<file path="src/rtl/resp_pkg.sv">
`default_nettype none
// ============================================================================
// Module  : resp_pkg
// Brief   : Shared response-path constants and byte type (dispatcher, FIFO, UART).
// Rev     : 1.0  initial release
// ============================================================================
package resp_pkg;

  localparam int RESP_DATA_W     = 8;
  localparam int RESP_FIFO_DEPTH = 16;

  typedef logic [RESP_DATA_W-1:0] resp_byte_t;

endpackage : resp_pkg
`default_nettype wire

</file>
<file path="src/rtl/resp_fifo_mem.sv">
`default_nettype none
// ============================================================================
// Module  : resp_fifo_mem
// Brief   : DEPTH x DATA_W storage, synchronous write, asynchronous read.
// Rev     : 1.0  initial release
// ============================================================================
module resp_fifo_mem
  import resp_pkg::*;
#(
  parameter int DATA_W = RESP_DATA_W,
  parameter int DEPTH  = RESP_FIFO_DEPTH,
  parameter int AW     = $clog2(DEPTH)
) (
  input  logic              clk,
  input  logic              we,
  input  logic [AW-1:0]     waddr,
  input  logic [DATA_W-1:0] wdata,
  input  logic [AW-1:0]     raddr,
  output logic [DATA_W-1:0] rdata
);

  // No reset on the array so it can map onto distributed RAM.
  logic [DATA_W-1:0] mem_q [DEPTH];

  always_ff @(posedge clk) begin
    if (we) begin
      mem_q[waddr] <= wdata;
    end
  end

  assign rdata = mem_q[raddr];

endmodule : resp_fifo_mem
`default_nettype wire

</file>
<file path="src/rtl/resp_fifo.sv">
`default_nettype none
// ============================================================================
// Module  : resp_fifo
// Brief   : First-word-fall-through response byte FIFO, cmd_dispatcher -> uart_tx.
//           Optional high-watermark tracking under RESP_FIFO_WATERMARK_EN.
// Rev     : 1.0  initial release
// ============================================================================
module resp_fifo
  import resp_pkg::*;
#(
  parameter int DATA_W       = RESP_DATA_W,
  parameter int DEPTH        = RESP_FIFO_DEPTH,
  parameter int AFULL_THRESH = DEPTH - 2
) (
  input  logic                   clk,
  input  logic                   rst,
  input  logic [DATA_W-1:0]      wr_data,
  input  logic                   wr_valid,
  output logic                   wr_ready,
  output logic [DATA_W-1:0]      rd_data,
  output logic                   rd_valid,
  input  logic                   rd_ready,
  output logic [$clog2(DEPTH):0] level,
  output logic                   full,
  output logic                   empty,
  output logic                   afull
`ifdef RESP_FIFO_WATERMARK_EN
  ,
  output logic [$clog2(DEPTH):0] max_level,
  input  logic                   wm_clr
`endif
);

  localparam int            AW        = $clog2(DEPTH);
  localparam int            PW        = AW + 1;
  localparam logic [PW-1:0] AFULL_LVL = PW'(AFULL_THRESH);

  logic [PW-1:0] wr_ptr_q, wr_ptr_d;
  logic [PW-1:0] rd_ptr_q, rd_ptr_d;
  logic          wr_fire;
  logic          rd_fire;

  // Status is decoded only from registered pointers, so handshake outputs
  // never see the incoming valid/ready combinationally.
  assign empty    = (wr_ptr_q == rd_ptr_q);
  assign full     = (wr_ptr_q[AW-1:0] == rd_ptr_q[AW-1:0]) &&
                    (wr_ptr_q[AW] != rd_ptr_q[AW]);
  assign level    = wr_ptr_q - rd_ptr_q;
  assign afull    = (level >= AFULL_LVL);
  assign wr_ready = !full;
  assign rd_valid = !empty;

  assign wr_fire  = wr_valid && wr_ready;
  assign rd_fire  = rd_valid && rd_ready;

  always_comb begin
    wr_ptr_d = wr_ptr_q;
    rd_ptr_d = rd_ptr_q;
    if (wr_fire) begin
      wr_ptr_d = wr_ptr_q + PW'(1);
    end
    if (rd_fire) begin
      rd_ptr_d = rd_ptr_q + PW'(1);
    end
  end

  always_ff @(posedge clk or posedge rst) begin
    if (rst) begin
      wr_ptr_q <= '0;
      rd_ptr_q <= '0;
    end else begin
      wr_ptr_q <= wr_ptr_d;
      rd_ptr_q <= rd_ptr_d;
    end
  end

  resp_fifo_mem #(
    .DATA_W (DATA_W),
    .DEPTH  (DEPTH),
    .AW     (AW)
  ) u_mem (
    .clk   (clk),
    .we    (wr_fire),
    .waddr (wr_ptr_q[AW-1:0]),
    .wdata (wr_data),
    .raddr (rd_ptr_q[AW-1:0]),
    .rdata (rd_data)
  );

`ifdef RESP_FIFO_WATERMARK_EN
  logic [PW-1:0] max_level_q, max_level_d;

  // A clear reloads from the live level rather than zero.
  always_comb begin
    max_level_d = max_level_q;
    if (wm_clr) begin
      max_level_d = level;
    end else if (level > max_level_q) begin
      max_level_d = level;
    end
  end

  always_ff @(posedge clk or posedge rst) begin
    if (rst) begin
      max_level_q <= '0;
    end else begin
      max_level_q <= max_level_d;
    end
  end

  assign max_level = max_level_q;
`endif

endmodule : resp_fifo
`default_nettype wire

</file>
<file path="config.mk">
export PLATFORM = asap7
export DESIGN_NAME = resp_fifo
export DESIGN_NICKNAME = d
export VERILOG_FILES = /design/src/rtl/resp_pkg.sv /design/src/rtl/resp_fifo_mem.sv /design/src/rtl/resp_fifo.sv
export SDC_FILE = /design/constraint.sdc
export NUM_CORES = 1
export LEC_CHECK = 0
export BUFFER_PORTS_ARGS = -buffer_cell BUFx4_ASAP7_75t_R
export CAP_MARGIN = 10
export CELL_PAD_IN_SITES_DETAIL_PLACEMENT = 1
export CELL_PAD_IN_SITES_GLOBAL_PLACEMENT = 1
export CORE_ASPECT_RATIO = 2
export CORE_UTILIZATION = 45
export CORNER = BC
export CTS_CLUSTER_SIZE = 16
export DETAILED_ROUTE_END_ITERATION = 16
export HOLD_SLACK_MARGIN = 12.0
export MAX_ROUTING_LAYER = M5
export PLACE_DENSITY_LB_ADDON = 0.1
export SLEW_MARGIN = 20
export SYNTH_ARGS = -nofsm -noshare
export SYNTH_HDL_FRONTEND = slang
export SYNTH_SLANG_ARGS = --single-unit
</file>
<file path="constraint.sdc">
# times in ps, capacitances in fF
create_clock -name clk -period 510 [get_ports clk]
set_clock_uncertainty 5 [all_clocks]
set_input_delay 51 -clock clk [delete_from_list [all_inputs] [get_ports clk]]
set_output_delay 51 -clock clk [all_outputs]
set_load 1 [all_outputs]
</file>
Yosys cells after proc, flatten, opt, wreduce, memory -nomap -nowiden
Memory sizes are Yosys's and may differ from the RTL's.
Cells that the tools add are included.
Word-level totals
  register bits after elaboration: 10
  RAM bits: 128
  input bits: 12
  logic and storage cells: 17
  memories: 1
Memory list
  u_mem.mem_q: depth 16, bits a word 8, read ports 1, clocked after Yosys merged registers in 0, wr ports 1, line resp_fifo_mem.sv:23  | logic [DATA_W-1:0] mem_q [DEPTH];
Operators by class
  $add $sub $neg: 3
  magnitude comparators: 1
  eq/ne operators: 3
  mux-type cells: 2
  reductions and logical operators: 5
Operators by type and width (count)
  $add A5 B1 Y5 const B: 2
  $eq A5 B5 Y1: 1
  $ge A5 B4 Y1 const B: 1
  $sub A5 B5 Y5: 1
  $eq A4 B4 Y1: 1
  $logic_and A1 B1 Y1: 3
  $logic_not A1 Y1: 2
  $mux W1: 2
  $ne A1 B1 Y1: 1

Logic depth before layout (Yosys ltp)
Gate-level depths: netlist (run 1).
  depth after elaboration: 6
  gate-level depth with buffers: 10
  mapped depth without buffers: 7

Modules after synthesis
From an unflattened synthesis (run 1), not the netlist that was laid out.
Second synthesis, totals
  cells, all modules: 761
  area total of the unflattened synthesis: 100.325 sq um
Modules (own cells, without submodules)
  resp_fifo_mem: times used 1, cells each 694, area an instance 90.250 sq um, sequential area each 37.325 sq um
  resp_fifo: times used 1, cells each 67, area an instance 10.075 sq um, sequential area each 3.791 sq um

Worst setup path after synthesis (run 1)
OpenSTA, ideal clock, no wires.
  path type: register to output
  from: reg rd_ptr_q[1]
  to: out afull
  data arrival time: 231.0 ps
  required time: 454.0 ps
  slack: 223.0 ps
  cell stages (with the launch flop): 10
  path buffers: 3
  cells stage by stage: DFFASRHQNx1 BUFx6f INVx1 BUFx2 BUFx2 FAx1 MAJx2 MAJx2 XNOR2x2 AO21x1
On the way
  word-level cells in the longest chain between the ends: 2
Ends and longest elaborated chain
  start, declared: line resp_fifo.sv:39  | logic [PW-1:0] rd_ptr_q, rd_ptr_d;
  start signal, assigned: line resp_fifo.sv:73  | rd_ptr_q <= rd_ptr_d;
  $sub A5 B5 Y5: line resp_fifo.sv:48  | assign level = wr_ptr_q - rd_ptr_q;
  via level[4]: line resp_fifo.sv:23  | output logic [$clog2(DEPTH):0] level,
  $ge A5 B4 Y1: line resp_fifo.sv:49  | assign afull = (level >= AFULL_LVL);
  end, declared: line resp_fifo.sv:26  | output logic afull
The timed path passes the listed nets, and every way through them passes these cells.

Worst setup path after layout (run 1)
  from: reg rd_ptr_q[1]
  to: out afull
On the way
  word-level cells in the longest chain between the ends: 2
Ends and longest elaborated chain (line)
  $sub A5 B5 Y5: resp_fifo.sv:48
  $ge A5 B4 Y1: resp_fifo.sv:49
Every way passes these cells.

==> results.cfg, run 1 <==
[run_status]
run_status = completed

[routing]
drtIter0Drc = 124
wire_per_inst_microns = 2.44
ant_nets = 0
drt_wl_total_microns = 2190
drtPass1Iterations = 4
vias = 6329
drc = 0
viasPerCell = 7.02

[placed_design]
gp_congestion = 0.602
dpl.hpwl_microns = 1480
placed_cells = 868
port-buffer-count = 29
place_ws_ps = 149

[setup_path]
worst_setup_path_end_kind = output port
crit_end = afull
rrSetupSlack_ps = 152
r2r_start = rd_ptr_q[1]
worst_path_most_repeated_cell = MAJx2
cp.arrival_ps = 371
crit_chain = INVx1, FAx1, MAJx2, MAJx2, XNOR2x2, AO21x1, BUFx4
worstRegToRegCells = 4
cp_top_family = buffers and inverters
critPathMaxStageDelay_ps = 84
worst-path-stages = 7
required_ps = 454
start_kind = flip-flop
path_buf_inv = 2
crit_start = rd_ptr_q[1]
worstPathMaxFanout = 20
r2r_end = wr_ptr_q[4]
slowest_stage = DFFASRHQNx1
path_class = reg -> out

[global_route]
grt_pass1_vias = 6056
track_usage_pct = 12.5
grt_max_degree = 75
grt_first_pass_wirelength_microns = 3350
grt-ovfl-total = 0

[timing]
rsz0062_at_grt = false
min_period_ps = 427
fin_crit_sh_pct = 83.7
setup_ws_ps = 82.9
hold_viol = 0
fmax_mhz = 2340
slew_headroom_pct = 41.6
tns_ps = 0
setup_violations = 0
maxSlewViolCount = 0
tightest_slew_ps = 187

[cts]
cts-buffers-inserted = 17
cts_setup_buffers = 0
clock-sinks = 138
clock_latency_ps = 62
htree_levels = 4
clkTransAtPathRegs_ps = 11
cts_resized = 0
cts.hold.buffers_added = 1
clockRootBuffer = BUFx4
tritoncts = built
cts_max_path_buffers = 2

[job]
cap_violations = 0

[worst_hold_path]
hold_class = in -> reg
hold_depth = 2

[cells_and_area]
drive_gt1_share_pct = 29.2
area.growth.synth_to_final_pct = 8.22
nNetsFinal = 748
post-route-util_pct = 49.3
layout.cells.non_filler = 901
antenna_cells = 0

[power_and_ir_drop]
design_power_total_mw = 2.78
ir_worst_vdd_mv = 9.68
leakage_nw = 63.3
p_per_area_nw_per_um2 = 26000

[floorplanning]
die-height_microns = 23.0
initial_core_util_pct = 45.6
core_area_sq_um = 217
dieArea_sq_um = 286
ios = 30
die_w_microns = 12.5
rows = 77

[yosys]
synth.distinct_cells = 34
synth_flop_cell = DFFHQNx1
syn_area_per_cell_sq_um = 0.134
synthesis.area_sq_um = 98.8
synth.most_common_cell = AO21x1
synth.area.top_cells = DFFHQNx1, AO21x1, NOR2x1
synth_top_area_cell = DFFHQNx1
syn_inst = 738
ys_ff_latch = 138
synthDominantCellAreaShare_pct = 37.8
synth_warnings = 1
synth_common_cells = AO21x1, DFFHQNx1, NOR2x1
ys_seq_area_share_pct = 41.6
async_flop_share_pct = 7.25
==> cells by family after synthesis <==
group | Yosys count | share of synthesized area, %
adder cells (fa/ha/maj) | 3 | 0.472
AO/OA/AOI/OAI | 246 | 25.1
other | 1 | 0.0443
buffers and inverters | 91 | 7.09
flip-flops | 138 | 41.6
AND/OR/NAND/NOR | 243 | 23.0
XOR/XNOR | 16 | 2.63
==> layer usage <==
layer / share of wire (%) / vias up / track usage [%] / routed length [microns]
M2: 40 / 3580 / 21.8 / 876
M7: 0 / - / - / 0
M1: - / 2491 / - / -
M3: 52 / 227 / 20.1 / 1150
M5: 2.1 / 0 / 2.54 / 45
M6: 0 / 0 / - / 0
M4: 5.7 / 31 / 2.26 / 125
==> report_power, final <==
group	switching [mW]	internal, mW
logic	0.564	0.765
clock network	0.162	0.296
registers	0.188	0.806
==> cell usage in the layout, fill, tap and decap left out, types with 20 or more instances in the layout <==
master    count
OA21x2       20
OA211x2      37
NAND2x1      22
DFFHQNx1    128
AND2x2       31
AO21x1      152
BUFx4        30
INVx1        24
OR2x2        28
NOR2x1      116
==> sequential cells by signal, indices dropped and copies added, names as in the netlist <==
| register | count |
|---|---|
| rd_ptr_q | 5 |
| wr_ptr_q | 5 |
| u_mem.mem_q | 128 |
==> how the worst min path moves through the flow <==
stage,slack (ps),startpoint,end
2_1_floorplan,38,u_mem.mem_q[0][0],u_mem.mem_q[0][0]
3_5_place_dp,39,u_mem.mem_q[0][5],u_mem.mem_q[0][5]
6_report,16,wr_data[2],u_mem.mem_q[5][2]
4_1_cts,13,rst,wr_ptr_q[4]
5_1_grt,12,rd_ready,rd_ptr_q[0]
3_3_place_gp,39,u_mem.mem_q[15][6],u_mem.mem_q[15][6]
==> through the flow <==
step	hold slack (ps)	area, sq um
floorplan	38.3	99.2
finish	15.6	107
detailed placement	39.2	101
global route	12.3	107
global placement	39.3	101
CTS	12.6	107
==> layout make-up <==
| cell class | instances | area [sq um] |
|---|---|---|
| Inverter | 24 | 1.05 |
| Tap cell | 154 | 4.49 |
| Timing Repair Buffer | 36 | 3.54 |
| Fill cell | 1401 | 110 |
| Tie cell | 10 | 0.437 |
| Sequential cell | 138 | 41.1 |
| Clock buffer | 28 | 5.42 |
| Clock inverter | 3 | 0.219 |
| Multi-Input combinational cell | 508 | 50.6 |
Power figures use the tool's default switching activity.
==> run 2, diff against run 1 <==
Clock period 510 ps to 372 ps, I/O delays scaled along.
==> results.cfg, run 2 (synthesis gave the netlist of run 1 again) <==
[setup_path]
start_kind = flip-flop
path_buf_inv = 2
critPathMaxStageDelay_ps = 56
cp.arrival_ps = 311
worst_setup_path_end_kind = output port
worst_path_most_repeated_cell = MAJx2
worstPathMaxFanout = 15
path_class = reg -> out
rrSetupSlack_ps = 82
crit_chain = INVx1, FAx1, MAJx2, MAJx2, XNOR2x2, AO21x1, BUFx4
slowest_stage = DFFASRHQNx1
r2r_end = u_mem.mem_q[6][3]
worstRegToRegCells = 6
r2r_start = wr_ptr_q[3]
cp_top_family = adder cells
required_ps = 330

[timing]
min_period_ps = 353
maxSlewViolCount = 0
fin_crit_sh_pct = 95.0
tightest_slew_ps = 171
rsz0062_at_grt = false
tns_ps = 0
hold_viol = 0
setup_violations = 0
slew_headroom_pct = 46.6
fmax_mhz = 2830

[routing]
vias = 6560
drtIter0Drc = 167
drc = 0
viasPerCell = 7.02
drtPass1Iterations = 4
ant_nets = 0
drt_wl_total_microns = 2320
wire_per_inst_microns = 2.48

[cells_and_area]
antenna_cells = 0
fillerInstances = 1413
largest_reg_flops = 128
ff_latch_area_sq_um = 41.1
multiInputGateArea_sq_um = 50.6
regMostFlops = u_mem.mem_q
biggestRegsByFlops = u_mem.mem_q (128), rd_ptr_q (5), wr_ptr_q (5)
area.growth.synth_to_final_pct = 10.5
final_cell_mix = AO21x1, DFFHQNx1, NOR2x1
layout_commonest_cell = AO21x1
finalInstanceArea_sq_um = 109
nNetsFinal = 781
drive_gt1_share_pct = 32.3

[floorplanning]
initial_core_util_pct = 45.6
ios = 30
die-height_microns = 23.0
rows = 77
dieArea_sq_um = 286
core_area_sq_um = 217
die_w_microns = 12.5

[cts]
clockRootBuffer = BUFx4
clock_latency_ps = 63
clock-sinks = 138
clkTransAtPathRegs_ps = 11
tritoncts = built
htree_levels = 4
cts-buffers-inserted = 17
cts_max_path_buffers = 2

[global_route]
track_usage_pct = 13.3
grt_max_degree = 75
grt_first_pass_wirelength_microns = 3550
grt-ovfl-total = 0
grt_pass1_vias = 6350

[power_and_ir_drop]
internal-power_mw = 2.52
power.switching_mw = 1.28
leakage_nw = 64.6
comb_power_share_pct = 49.7
p_per_area_nw_per_um2 = 34800
seqPwrFrac_pct = 34.6
ir_worst_vdd_mv = 13.8
clkPwrFrac_pct = 15.7
sw_frac_of_total_pct = 33.7

[run_status]
run_status = completed

[placed_design]
place_area_sq_um = 102
dpl.hpwl_microns = 1470
gp_congestion = 0.599
port-buffer-count = 29

[worst_hold_path]
hold_class = in -> async

[job]
cap_violations = 0
run 2: final cells by class:
type | count | share of cell area, %
Multi-Input combinational cell | 508 | 46.4
Sequential cell | 138 | 37.7
Timing Repair Buffer | 69 | 5.59
Clock buffer | 24 | 4.26
Tap cell | 154 | 4.12
Inverter | 24 | 0.962
Clock inverter | 8 | 0.588
Tie cell | 10 | 0.401
run 2: per-layer routing:
layer  wire length [microns]  global-route usage, %  vias up
M7                         0                      -        -
M4                       129                   2.05       30
M1                         -                      -     2557
M5                        51                   3.04        0
M3                      1240                   22.1      239
M6                         0                      -        0
M2                       894                   22.1     3734
run 2: repair_timing:
item,in CTS,in global routing
endpoints found under the hold margin,142,0
gates resized for setup,0,0
setup buffers,0,0
hold buffers,29,0
run 2: through the flow:
step | setup WS [ps] | hold slack [ps] | utilization [%] | power, mW | cells
2_1_floorplan | 98.8 | 30.3 | - | 2.90 | 747
3_3_place_gp | 84.8 | 39.1 | 46.9 | 3.20 | 874
3_5_place_dp | 84.0 | 39.4 | 46.9 | 3.21 | 874
4_1_cts | 14.6 | 15.2 | 50.3 | 3.81 | 935
5_1_grt | 4.68 | 14.0 | 50.3 | 3.93 | 935
6_report | 18.6 | 16.3 | 50.3 | 3.80 | 935
run 2: power groups by stage:
stage	registers, mW	logic, mW	clock network (mW)
final	1.32	1.89	0.595
after floorplan	1.31	1.58	0
after global placement	1.33	1.87	0
after detailed placement	1.33	1.88	0
after CTS	1.32	1.89	0.601
after global routing	1.33	1.97	0.620
run 2: how the worst max path moves through the flow:
stage	from	to	cells past startpoint
after floorplan	rd_ptr_q[1]	afull	9
after global placement	rd_ptr_q[1]	afull	7
after detailed placement	rd_ptr_q[1]	afull	7
after CTS	rd_ptr_q[1]	afull	7
after global routing	rd_ptr_q[1]	afull	7
final	rd_ptr_q[1]	afull	7
run 2: worst reg2reg max path, stage by stage, from the launching register on:
cell	delay (ps)
DFFASRHQNx1	69
XOR2x2	40
OR5x1	18
BUFx3	33
AND3x1	70
NOR2x1	32
AO21x1	19
==> run 3, diff against run 2 <==
--- a/config.mk
+++ b/config.mk
@@ -10,5 +10,5 @@
 export CELL_PAD_IN_SITES_DETAIL_PLACEMENT = 1
 export CELL_PAD_IN_SITES_GLOBAL_PLACEMENT = 1
-export CORE_ASPECT_RATIO = 2
+export CORE_ASPECT_RATIO = 0.5
 export CORE_UTILIZATION = 45
 export CORNER = BC
--- a/constraint.sdc
+++ b/constraint.sdc
@@ -4,3 +4,3 @@
 set_input_delay 37.2 -clock clk [delete_from_list [all_inputs] [get_ports clk]]
 set_output_delay 37.2 -clock clk [all_outputs]
-set_load 1 [all_outputs]
+set_load 5 [all_outputs]
==> results.cfg, run 3 (synthesis gave the netlist of run 1 again) <==
[cells_and_area]
finalInstanceArea_sq_um = 107
area.growth.synth_to_final_pct = 8.09
biggestRegsByFlops = u_mem.mem_q (128), rd_ptr_q (5), wr_ptr_q (5)
ff_latch_area_sq_um = 41.1
largest_reg_flops = 128
drive_gt1_share_pct = 32.1
multiInputGateArea_sq_um = 50.6
fillerInstances = 1345
regMostFlops = u_mem.mem_q
layout.cells.non_filler = 855
nNetsFinal = 780
antenna_cells = 0
layout_commonest_cell = AO21x1
post-route-util_pct = 49.8
final_cell_mix = AO21x1, DFFHQNx1, NOR2x1

[power_and_ir_drop]
ir_worst_vdd_mv = 16.3
clkPwrFrac_pct = 15.1
comb_power_share_pct = 51.4
power.switching_mw = 1.39
p_per_area_nw_per_um2 = 36800
sw_frac_of_total_pct = 35.4
internal-power_mw = 2.54
seqPwrFrac_pct = 33.4
leakage_nw = 64.6

[placed_design]
placed_cells = 796
dpl.hpwl_microns = 1350
port-buffer-count = 29
gp_congestion = 0.619
place_area_sq_um = 99.5

[global_route]
grt_pass1_vias = 6083
grt_max_degree = 75
grt-busiest-layer = M2
grt_util_m2_pct = 26.2
grt-ovfl-total = 0
use_m3_pct = 18.0
track_usage_pct = 13.1
grt_util_m4_pct = 2.67
grt_first_pass_wirelength_microns = 3470

[timing]
min_period_ps = 366
maxSlewViolCount = 0
tightest_slew_ps = 188
rsz0062_at_grt = false
slew_headroom_pct = 41.4
fmax_mhz = 2730
fin_crit_sh_pct = 98.5
hold_viol = 0
setup_violations = 0
tns_ps = 0

[floorplanning]
die-height_microns = 12.5
die_w_microns = 23.0
initial_core_util_pct = 46.1
dieArea_sq_um = 286
rows = 38
ios = 30
core_area_sq_um = 214

[setup_path]
worstPathMaxFanout = 74
cp.arrival_ps = 324
crit_start = rd_ptr_q[0]
worst_setup_path_end_kind = output port
worstRegToRegCells = 6
start_kind = flip-flop
path_class = reg -> out
required_ps = 330
r2r_start = wr_ptr_q[3]

[cts]
cts_max_path_buffers = 2
cts_setup_buffers = 0
clock_latency_ps = 63
cts-buffers-inserted = 17
clock-sinks = 138
htree_levels = 4
clockRootBuffer = BUFx4
clkTransAtPathRegs_ps = 11
tritoncts = built

[job]
cap_violations = 0

[routing]
viasPerCell = 7.75
drc = 0
ant_nets = 0
drtPass1Iterations = 4
wire_per_inst_microns = 2.66
drtIter0Drc = 127
drt_wl_total_microns = 2270
vias = 6628

[worst_hold_path]
hold_class = in -> async

[run_status]
run_status = completed
-- run 3: path summary, 6_finish.rpt --
check	slack, ps	to
setup reg to reg	82	u_mem.mem_q[2][3]
setup / recovery	6	rd_data[1]
min in group clk	15	rd_ptr_q[1]
hold reg to reg	40	u_mem.mem_q[0][6]
max in group asynchronous	333	rd_ptr_q[0]
hold / removal	15	wr_ptr_q[4]
-- run 3: cell type report --
class	count	share of cell area, %
Clock buffer	28	4.68
Sequential cell	138	38.5
Inverter	24	0.983
Clock inverter	3	0.232
Tie cell	10	0.410
Tap cell	76	2.08
Timing Repair Buffer	68	5.70
Multi-Input combinational cell	508	47.4
-- run 3: worst max-delay path, cell delays in order, from the launching register on --
cell and delay, ps:
DFFASRHQNx1 52, BUFx6f 26, AND2x2 40, AO21x1 17, AO21x1 18, OAI22x1 13
OA21x2 19, BUFx4 21
-- run 3: metal layers --
metal  wire, microns  up-vias  share of wire, %
M2              1100     3743                48
M7                 0        -                 0
M4               144       43               6.3
M3               991      287                44
M6                 0        0                 0
M5                39        0               1.7
M1                 -     2555                 -
-- run 3: timing repair --
| item | 4_1_cts | 5_1_grt |
|---|---|---|
| hold buffers | 28 | 0 |
| endpoints found under the hold margin | 140 | 0 |
| gates resized for setup | 0 | 0 |
-- run 3: through the flow --
step	setup slack [ps]	power, mW	hold WS [ps]
final	5.63	3.93	14.5
after global routing	6.32	4.05	13.6
after CTS	29.7	3.93	12.4
after detailed placement	85.8	3.33	39.4
after global placement	90.3	3.33	39.2
after floorplan	55.3	3.03	30.3
-- run 3: power groups by stage --
stage / logic [mW] / clock network [mW] / registers, mW
floorplan: 1.72 / 0 / 1.31
global placement: 2.00 / 0 / 1.33
detailed placement: 2.00 / 0 / 1.33
CTS: 2.02 / 0.599 / 1.32
global route: 2.10 / 0.619 / 1.33
finish: 2.02 / 0.595 / 1.31
